--- src/rtl/cpu_pkg.sv ---
// Shared CPU encodings: hazard FSM states and EX-stage operand forwarding selects.
// The forwarding encoding is also used by the ExecUnit operand muxes.
package cpu_pkg;

  typedef enum logic [1:0] {
    ST_RUN      = 2'd0,
    ST_LU_STALL = 2'd1,
    ST_BR_FLUSH = 2'd2
  } hz_state_e;

  typedef enum logic [1:0] {
    FWD_RF  = 2'b00,
    FWD_MEM = 2'b01,
    FWD_WB  = 2'b10
  } fwd_sel_e;

endpackage

--- src/rtl/hazard_ctrl_fwd.sv ---
// Operand forwarding select for one EX source register.
// The MEM-stage ALU result takes priority over the WB value. A load in MEM
// cannot forward because its data is not available until WB. $0 never forwards.
module fwd_unit
  import cpu_pkg::*;
#(
  parameter int RA_W = 5
) (
  input  logic [RA_W-1:0] src,
  input  logic            mem_regwr,
  input  logic            mem_memtoreg,
  input  logic [RA_W-1:0] mem_rw,
  input  logic            wb_regwr,
  input  logic [RA_W-1:0] wb_rw,
  output logic [1:0]      fwd
);

  logic mem_hit;
  logic wb_hit;

  assign mem_hit = mem_regwr && !mem_memtoreg && (mem_rw != '0) && (mem_rw == src);
  assign wb_hit  = wb_regwr && (wb_rw != '0) && (wb_rw == src);

  // Priority select: MEM over WB over the register file.
  always_comb begin
    // NOTE: assigning a default first keeps every path driven, so no latch is inferred.
    fwd = FWD_RF;
    if (mem_hit)     fwd = FWD_MEM;
    else if (wb_hit) fwd = FWD_WB;
  end

endmodule

--- src/rtl/hazard_ctrl.sv ---
// Pipeline sequencer for the 5-stage datapath. It detects load-use and taken
// branch hazards and drives the PC, IF/ID and ID/EX controls with zero latency.
// It also drives the EX forwarding selects. A private shadow copy of the
// EX/MEM/WB destination and control fields means it needs no pipeline taps.
module hazard_ctrl
  import cpu_pkg::*;
#(
  parameter int RA_W  = 5,
  parameter int CNT_W = 32
) (
  input  logic             clk,
  input  logic             reset,
  input  logic [RA_W-1:0]  id_rs,
  input  logic [RA_W-1:0]  id_rt,
  input  logic             id_use_rs,
  input  logic             id_use_rt,
  input  logic [RA_W-1:0]  id_rw,
  input  logic             id_regwr,
  input  logic             id_memtoreg,
  input  logic             id_branch,
  input  logic             ex_br_taken,
  output logic             pc_we,
  output logic             ifid_we,
  output logic             ifid_flush,
  output logic             idex_bubble,
  output logic             pc_sel_br,
  output logic [1:0]       fwd_a,
  output logic [1:0]       fwd_b,
  output logic [CNT_W-1:0] stall_cnt,
  output logic [CNT_W-1:0] flush_cnt
);

  typedef struct packed {
    logic [RA_W-1:0] rs;
    logic [RA_W-1:0] rt;
    logic            use_rs;
    logic            use_rt;
    logic [RA_W-1:0] rw;
    logic            regwr;
    logic            memtoreg;
    logic            branch;
  } shadow_t;

  localparam logic [CNT_W-1:0] CNT_ONE = CNT_W'(1);

  hz_state_e state;
  shadow_t   id_s, ex_q, mem_q, wb_q;
  logic      load_use, br, take_br, take_lu;
  logic      shadow_unused;

  assign id_s = '{rs: id_rs, rt: id_rt, use_rs: id_use_rs, use_rt: id_use_rt,
                  rw: id_rw, regwr: id_regwr, memtoreg: id_memtoreg,
                  branch: id_branch};

  // Hazard terms are only acted upon in RUN. In LU_STALL and BR_FLUSH the EX
  // stage holds a bubble, so the controls stay at their defaults.
  assign load_use = ex_q.memtoreg && ex_q.regwr && (ex_q.rw != '0) &&
                    ((id_use_rs && (id_rs == ex_q.rw)) ||
                     (id_use_rt && (id_rt == ex_q.rw)));
  assign br       = ex_q.branch && ex_br_taken;
  assign take_br  = (state == ST_RUN) && br;
  assign take_lu  = (state == ST_RUN) && load_use && !br;

  // Combinational pipeline controls from the current hazard decision.
  always_comb begin
    pc_we       = 1'b1;
    ifid_we     = 1'b1;
    ifid_flush  = 1'b0;
    idex_bubble = 1'b0;
    pc_sel_br   = 1'b0;
    if (take_br) begin
      pc_sel_br   = 1'b1;
      ifid_flush  = 1'b1;
      idex_bubble = 1'b1;
    end else if (take_lu) begin
      pc_we       = 1'b0;
      ifid_we     = 1'b0;
      idex_bubble = 1'b1;
    end
  end

  // FSM, shadow pipeline and saturating performance counters.
  always_ff @(posedge clk or posedge reset) begin
    if (reset) begin
      state     <= ST_RUN;
      ex_q      <= '0;
      mem_q     <= '0;
      wb_q      <= '0;
      stall_cnt <= '0;
      flush_cnt <= '0;
    end else begin
      // NOTE: non-blocking updates let MEM take the old EX and WB take the old MEM on the same edge.
      if (take_br)      state <= ST_BR_FLUSH;
      else if (take_lu) state <= ST_LU_STALL;
      else              state <= ST_RUN;
      ex_q  <= idex_bubble ? '0 : id_s;
      mem_q <= ex_q;
      wb_q  <= mem_q;
      if (take_lu && (stall_cnt != '1)) stall_cnt <= stall_cnt + CNT_ONE;
      if (take_br && (flush_cnt != '1)) flush_cnt <= flush_cnt + CNT_ONE;
    end
  end

  // Shadow fields kept for completeness but not needed by the decision logic.
  assign shadow_unused = ^{ex_q.use_rs, ex_q.use_rt, mem_q, wb_q};

  fwd_unit #(.RA_W(RA_W)) u_fwd_a (
    .src          (ex_q.rs),
    .mem_regwr    (mem_q.regwr),
    .mem_memtoreg (mem_q.memtoreg),
    .mem_rw       (mem_q.rw),
    .wb_regwr     (wb_q.regwr),
    .wb_rw        (wb_q.rw),
    .fwd          (fwd_a)
  );

  fwd_unit #(.RA_W(RA_W)) u_fwd_b (
    .src          (ex_q.rt),
    .mem_regwr    (mem_q.regwr),
    .mem_memtoreg (mem_q.memtoreg),
    .mem_rw       (mem_q.rw),
    .wb_regwr     (wb_q.regwr),
    .wb_rw        (wb_q.rw),
    .fwd          (fwd_b)
  );

endmodule

--- config.mk ---
export PLATFORM = ihp-sg13g2
export DESIGN_NAME = hazard_ctrl
export DESIGN_NICKNAME = d
export VERILOG_FILES = /design/src/rtl/cpu_pkg.sv /design/src/rtl/hazard_ctrl_fwd.sv /design/src/rtl/hazard_ctrl.sv
export SDC_FILE = /design/constraint.sdc
export NUM_CORES = 1
export LEC_CHECK = 0
export ABC_AREA = 1
export BUFFER_PORTS_ARGS = -buffer_cell sg13g2_buf_1
export CAP_MARGIN = 25
export CORE_MARGIN = 20
export CORE_UTILIZATION = 56
export CTS_CLUSTER_DIAMETER = 100
export DETAILED_ROUTE_END_ITERATION = 10
export PLACE_DENSITY = 0.85
export REMOVE_ABC_BUFFERS = 1
export SLEW_MARGIN = 20
export SYNTH_ARGS = -nofsm -noshare
export SYNTH_HDL_FRONTEND = slang
export SYNTH_SLANG_ARGS = --single-unit
--- constraint.sdc ---
create_clock -name clk -period 2.69 [get_ports clk]
set_input_delay 0.269 -clock clk [delete_from_list [all_inputs] [get_ports clk]]
set_output_delay 0.269 -clock clk [all_outputs]
set_load 0.02 [all_outputs]
==> results by group, run 1 <==
Outcome
  – Run status: finished, violations left
  – Failing checks: fanout limit

Synth
  – Register area share after synthesis: 54.7%
  – Post-Syn Area: 8680 sq um
  – Synth warn: 1
  – Area leader, netlist: dfrbpq_1
  – Netlist cell types: 28
  – Synth Instances: 518
  – Post-synthesis compound-gate area fraction: 4.83%
  – Ranking of synthesized cells by area: dfrbpq_1 55%, xnor2_1 7.4%, nand2_1 7.2%
  – Simple-Gate Fraction of Synth Area: 24.7%
  – Xor/xnor share of the synthesized area: 10.0%
  – Yosys top cell area share: 54.7%
  – Main combinational cell family by area after synthesis: simple AND/OR/NAND/NOR gates
  – Mux share of post-synthesis cell area: 0%
  – Average cell area after synthesis: around 17 sq um
  – Synth Register Bits: 97

Drt
  – Metal2 wire length: 9.44 mm
  – Metal3 WL: 5.99 mm
  – Avg Vias per Cell: 5.57
  – Total wire length: 15.9 mm
  – Wire length per cell: 23.2 um
  – DR vias: 3,822
  – DRT antenna net count: 0
  – DRT iter0 DRCs: 223
  – WL Metal4: 517 um
  – Drt pass-1 iters: 4
  – Remaining DRCs: 0

Clock network
  – CTS Root Cell: buf_4
  – Clock Sinks: 97
  – Hold buffers post-CTS: 0
  – Clock slew at reported path FFs: roughly 0.040 ns
  – CTS tree: built
  – Clk buf depth: 2
  – Clock Latency Late Sink: ~0.33 ns
  – H-tree depth: 4
  – TritonCTS Buffers: 17

Timing
  – Setup violators final: 0
  – Slew Viols, Final: 0
  – Final worst path period need: between 2 and 3 ns
  – Slew Limit Headroom: 83.8%
  – Worst Max-Slew Pin Slew: a little over 0.4 ns
  – RSZ-0062 raised after global routing: true
  – Max-fanout violation count: 1
  – Period utilization: 96.1%
  – Max Fclk: 387 MHz
  – Final Hold Fails: 0
  – Clk_skew: 0.00398 ns
  – Post-route setup slack: 0.105 ns

GRT
  – Antenna violations before repair: 0
  – Vias in the first global route: 3,810
  – First-pass GRT wire length: 24.6 mm
  – Aggregate global routing overflow: 0
  – GRT Overall Usage: 8.03%
  – Largest net degree at the start of global routing: 17

Die
  – Die ar.: 27,100 sq um
  – Die Width: 165 um
  – Core area: 15,000 sq um
  – # Taps: 0
  – Row count: 32
  – # IOs: 96
  – Initial core utilization: slightly below 60%
  – Die Span Y: 165 um

Finish
  – ANT cells: 0
  – Fill cell count: 728
  – Area of the multi-input gates: around 3500 sq um
  – Share of post-route cells with drive strength above 1: 7.58%
  – P&R area growth vs syn: 16.7%
  – Fin area: 10,100 sq um
  – Sequential cell area: 4760 sq um
  – Post-layout util: roughly two thirds
  – Nets: 696

Worst hold path
  – Hold Crit Class: input port to flop
  – Hold Crit Start: id_rw[0]
  – Hold Path Stages: 2
  – Hold Path Sink: ex_q[3]$_DFF_PP0_

Run
  – Max-cap viol count: 0

Worst setup path
  – R2r startpoint: stall_cnt[0]$_DFFE_PP0P_
  – Worst reg2reg path depth: 20
  – FF-to-FF setup slack: 0.10 ns
  – Crit Path Max Fanout: 6
  – Crit end category: flop
  – Reg-to-Reg End: stall_cnt[11]$_DFFE_PP0P_
  – Crit. Startpoint: stall_cnt[0]$_DFFE_PP0P_
  – Worst setup SP type: flop
  – Worst endpoint required time: 2.90 ns
  – Worst Path Arrival: 2.79 ns
  – Crit Path Category: flop to flop

Place
  – GPL Wtd Cong: 0.521
  – Placement Cell Area: between 9000 and 10,000 sq um
  – DP Wirelength: 12.5 mm
  – DP Worst Slack: 0.00885 ns
  – I/O Buffers: 95

Power and ir drop
  – Power per standard cell area: 307 nW/um^2
  – Worst IR Drop VDD: 3540 uV
  – Lkg Pwr: about 360 nW
## synthesized netlist by cell type
cell,number
buf_8,3
nor3_1,10
xnor2_1,44
nor2_1,40
buf_4,3
nand2b_1,5
or2_1,1
o21ai_1,19
inv_1,47
dfrbpq_1,97
a22oi_1,2
nand4_1,13
nand2_1,86
nor4_1,4
nor3_2,9
and3_1,2
nor2b_1,33
a21oi_1,20
a221oi_1,3
nor2_2,1
buf_2,4
xor2_1,16
nand2_2,4
nand3b_1,2
nor2b_2,1
and2_1,3
buf_1,12
nand3_1,34
## placed cells by master, fill, tap and decap left out, drive strengths merged, types with 2 or more instances in the layout
| cell | Yosys | final |
|---|---|---|
| buf | 22 | 175 |
| a21oi | 20 | 20 |
| nor3 | 19 | 19 |
| inv | 47 | 62 |
| and3 | 2 | 2 |
| nand3b | 2 | 2 |
| a221oi | 3 | 3 |
| o21ai | 19 | 19 |
| a22oi | 2 | 2 |
| nor4 | 4 | 4 |
| and2 | 3 | 3 |
| nor2b | 34 | 34 |
| xor2 | 16 | 16 |
| nand4 | 13 | 13 |
| xnor2 | 44 | 44 |
| dfrbpq | 97 | 97 |
| nor2 | 41 | 41 |
| nand2 | 90 | 90 |
| nand3 | 34 | 34 |
| nand2b | 5 | 5 |
## worst max path at each step
stage / slack (ns) / depth (start not counted) / endpoint
4_1_cts: 0.01 / 19 / stall_cnt[11]$_DFFE_PP0P_
3_3_place_gp: 0.21 / 15 / flush_cnt[29]$_DFFE_PP0P_
3_5_place_dp: 0.009 / 15 / flush_cnt[29]$_DFFE_PP0P_
2_1_floorplan: -0.69 / 13 / flush_cnt[0]$_DFFE_PP0P_
6_report: 0.10 / 20 / stall_cnt[11]$_DFFE_PP0P_
5_1_grt: -0.11 / 20 / stall_cnt[11]$_DFFE_PP0P_
## metal layers
metal	track usage, %	share of wire, %	vias up
Metal1	-	-	2061
Metal2	23.0	59	1679
Metal3	10.6	38	80
Metal4	0.0680	3.2	2
Metal5	0	0.013	-
## state kept, by name, summed over array words and instances, names as in the netlist
| signal | cells |
|---|---|
| mem_q | 7 |
| flush_cnt | 32 |
| state | 2 |
| ex_q | 18 |
| wb_q | 6 |
| stall_cnt | 32 |
## timing repair
| item | 4_1_cts | 5_1_grt |
|---|---|---|
| gates resized for setup | 0 | 14 |
| pin swaps | 0 | 14 |
| setup buffers | 1 | 19 |
| gates cloned | 0 | 0 |
| setup endpoints to repair | 6 | 60 |
## worst max-delay path, cell delays in order, from the launching register on
cell      delay, ns
dfrbpq_2       0.21
nand2_2        0.06
nor2_2         0.07
nand2_2        0.06
nor2b_2        0.07
nand3_1        0.15
nor3_2         0.17
nand4_1        0.22
nor3_2         0.15
nand4_1        0.13
buf_4          0.12
nor3_2         0.08
nand3_1        0.12
nor3_2         0.15
nand3_1        0.12
nor2_1         0.09
nand2_2        0.10
buf_2          0.12
buf_2          0.11
nand2_1        0.06
nor2b_1        0.10
## report_power, final
part	total, mW	switching, mW	internal (mW)
sequential	2.08	0.0495	2.03
combinational	0.201	0.122	0.0792
clock	0.824	0.358	0.465
## per-stage QoR
| step | hold WS, ns | TNS, ns | power (mW) | cells |
|---|---|---|---|---|
| floorplan | 0.193 | -17.35 | 2.22 | 496 |
| global placement | 0.200 | 0 | 2.29 | 634 |
| detailed placement | 0.200 | 0 | 2.30 | 634 |
| CTS | 0.0663 | 0 | 3.12 | 667 |
| finish | 0.0811 | 0 | 3.11 | 686 |
| global route | 0.0465 | -2.80 | 3.21 | 686 |
## cell families (layout without fill, tap and decap cells)
family                 Yosys count  after routing
AND/OR/NAND/NOR                248            248
buffers and inverters           69            237
flip-flops                      97             97
AO/OA/AOI/OAI                   44             44
XOR/XNOR                        60             60
## area by class of cell
cell class              instances  share of cell area [%]
multi-input cells             352                    34.1
clock inverters                15                   0.806
repair buffers                158                    11.8
flip-flops and latches         97                    47.0
clock buffers                  17                    3.87
inverters                      47                    2.52
No activity file was read; power rests on OpenSTA's default activity.
==> run 2: changes to the inputs <==
--- a/config.mk
+++ b/config.mk
@@ -14,7 +14,6 @@
 export DETAILED_ROUTE_END_ITERATION = 10
 export PLACE_DENSITY = 0.85
 export REMOVE_ABC_BUFFERS = 1
-export SLEW_MARGIN = 20
 export SYNTH_ARGS = -nofsm -noshare
 export SYNTH_HDL_FRONTEND = slang
 export SYNTH_SLANG_ARGS = --single-unit
==> constraint.sdc (replaced) <==
create_clock -name clk -period 2.69 [get_ports clk]
set_input_delay 0 -clock clk [delete_from_list [all_inputs] [get_ports clk]]
set_output_delay 0 -clock clk [all_outputs]
set_load 0.02 [all_outputs]
==> results by group, run 2 (synthesized netlist as in run 1, its figures left out) <==
Die
  – Initial core utilization: 57.7%
  – Die Span Y: around 160 um
  – Core area: 15,000 sq um
  – Row count: 32
  – Die Width: 165 um
  – # Taps: 0
  – Die ar.: between 20,000 and 30,000 sq um
  – # IOs: 96

Worst setup path
  – Crit Path Max Fanout: 6
  – Worst reg2reg path depth: 17
  – Worst endpoint required time: 2.91 ns
  – Worst setup SP type: flop
  – Worst Path Arrival: 2.86 ns
  – Crit Path Category: flop to flop
  – Crit end category: flop

Drt
  – Metal2 wire length: 9.77 mm
  – Remaining DRCs: 0
  – DRT antenna net count: 0
  – Drt pass-1 iters: 4
  – Avg Vias per Cell: 5.72
  – Wire length per cell: between 20 and 25 um
  – DRT iter0 DRCs: 210
  – Total wire length: 16.9 mm
  – Metal3 WL: between 6 and 7 mm
  – DR vias: between 4k and 5k
  – WL Metal4: 806 um

Timing
  – Period utilization: 98.0%
  – Post-route setup slack: around 0.054 ns
  – Slew Viols, Final: 0
  – Clk_skew: 0.00488 ns
  – Final Hold Fails: 0
  – Max-fanout violation count: 1
  – Worst hold margin: 0.0446 ns
  – Final worst path period need: 2.64 ns
  – Setup TNS: 0 ns
  – Setup violators final: 0
  – RSZ-0062 raised after global routing: true
  – Max Fclk: around 380 MHz
  – Slew Limit Headroom: 86.1%
  – Worst Max-Slew Pin Slew: ~0.35 ns

Power and ir drop
  – Lkg Pwr: 342 nW
  – Total power: 3.14 mW
  – Worst IR Drop VDD: ~4300 uV
  – Power per standard cell area: 296 nW/um^2

Worst hold path
  – Hold Crit Class: input port to flop
  – Hold Path Stages: 4

Place
  – DP Wirelength: ~13 mm
  – GPL Wtd Cong: around 0.52
  – I/O Buffers: 95
  – DP Worst Slack: -0.0563 ns

Clock network
  – TritonCTS Buffers: 17
  – Clock Sinks: between 90 and 100
  – CTS tree: built
  – Clk buf depth: 2
  – Clock slew at reported path FFs: 0.04 ns
  – CTS Root Cell: buf_4
  – H-tree depth: 4
  – Clock Latency Late Sink: about 0.34 ns

Finish
  – Share of post-route cells with drive strength above 1: roughly 8%
  – P&R area growth vs syn: 22.2%
  – Most common cell after layout, fill and taps aside: buf_1
  – ANT cells: 0
  – Nets: between 700 and 800
  – Commonest non-fill, non-tap cells in the layout: 157 x buf_1, 94 x dfrbpq_1, 78 x nand2_1
  – Biggest regs: flush_cnt x32, stall_cnt x32, ex_q x18

GRT
  – Aggregate global routing overflow: 0
  – Largest net degree at the start of global routing: 17
  – Antenna violations before repair: 0
  – GRT Overall Usage: 8.51%
  – First-pass GRT wire length: 26.1 mm
  – Vias in the first global route: 4,005

Outcome
  – Run status: finished, violations left
  – Failing checks: fanout limit

Run
  – Max-cap viol count: 0
[run 2: area by class of cell]
type	instances	area [sq um]
Fill cell	692	4430
Timing Repair Buffer	190	1650
Clock buffer	17	392
Inverter	47	256
Sequential cell	97	4760
Multi-Input combinational cell	352	3460
Clock inverter	15	81.6
[run 2: per-stage QoR]
| stage | std cells | area (sq um) | util, % |
|---|---|---|---|
| 4_1_cts | 689 | 10300 | 68.3 |
| 3_3_place_gp | 633 | 9450 | 62.8 |
| 6_report | 718 | 10600 | 70.5 |
| 2_1_floorplan | 496 | 8440 | - |
| 3_5_place_dp | 633 | 9450 | 62.8 |
| 5_1_grt | 718 | 10600 | 70.5 |
[run 2: worst max-delay path: stages (launching register included)]
cell      delay (ns)
dfrbpq_2        0.21
nand3_1         0.17
nor3_2          0.17
nand4_1         0.22
nor3_2          0.15
nand4_1         0.15
buf_4           0.12
nor3_2          0.11
nand4_1         0.18
nor3_2          0.14
nand4_1         0.19
nor3_2          0.15
nand4_1         0.14
buf_4           0.13
nand2_2         0.08
buf_1           0.11
nand2_1         0.07
nand2_1         0.04
[run 2: where the power goes]
part	internal, mW	switching [mW]	total [mW]
clock network	0.465	0.362	0.828
registers	2.03	0.0490	2.08
logic	0.101	0.129	0.231
total	2.60	0.541	3.14
[run 2: worst paths after layout]
| check | start | end | slack (ns) |
|---|---|---|---|
| worst max-delay path | flush_cnt[0]$_DFFE_PP0P_ | flush_cnt[19]$_DFFE_PP0P_ | 0.05 |
| worst min-delay path | ex_br_taken | state[1]$_DFF_PP0_ | 0.04 |
| worst max register to register | flush_cnt[0]$_DFFE_PP0P_ | flush_cnt[19]$_DFFE_PP0P_ | 0.05 |
| worst min register to register | mem_q[2]$_DFF_PP0_ | wb_q[2]$_DFF_PP0_ | 0.21 |
| max in group asynchronous | reset | flush_cnt[29]$_DFFE_PP0P_ | 1.57 |
| min in group asynchronous | reset | flush_cnt[8]$_DFFE_PP0P_ | 0.32 |
[run 2: repair_timing]
item                       CTS  global route
hold endpoints to repair    21             0
resized for setup            0            26
hold buffers                19             0
pin swaps                    3            17
setup endpoints to repair   39            60
setup buffers                5            29
[run 2: routing by layer]
metal	share of wire [%]	track usage, %
Metal2	58	23.8
Metal3	38	11.3
Metal5	0	0
Metal4	4.8	0.510
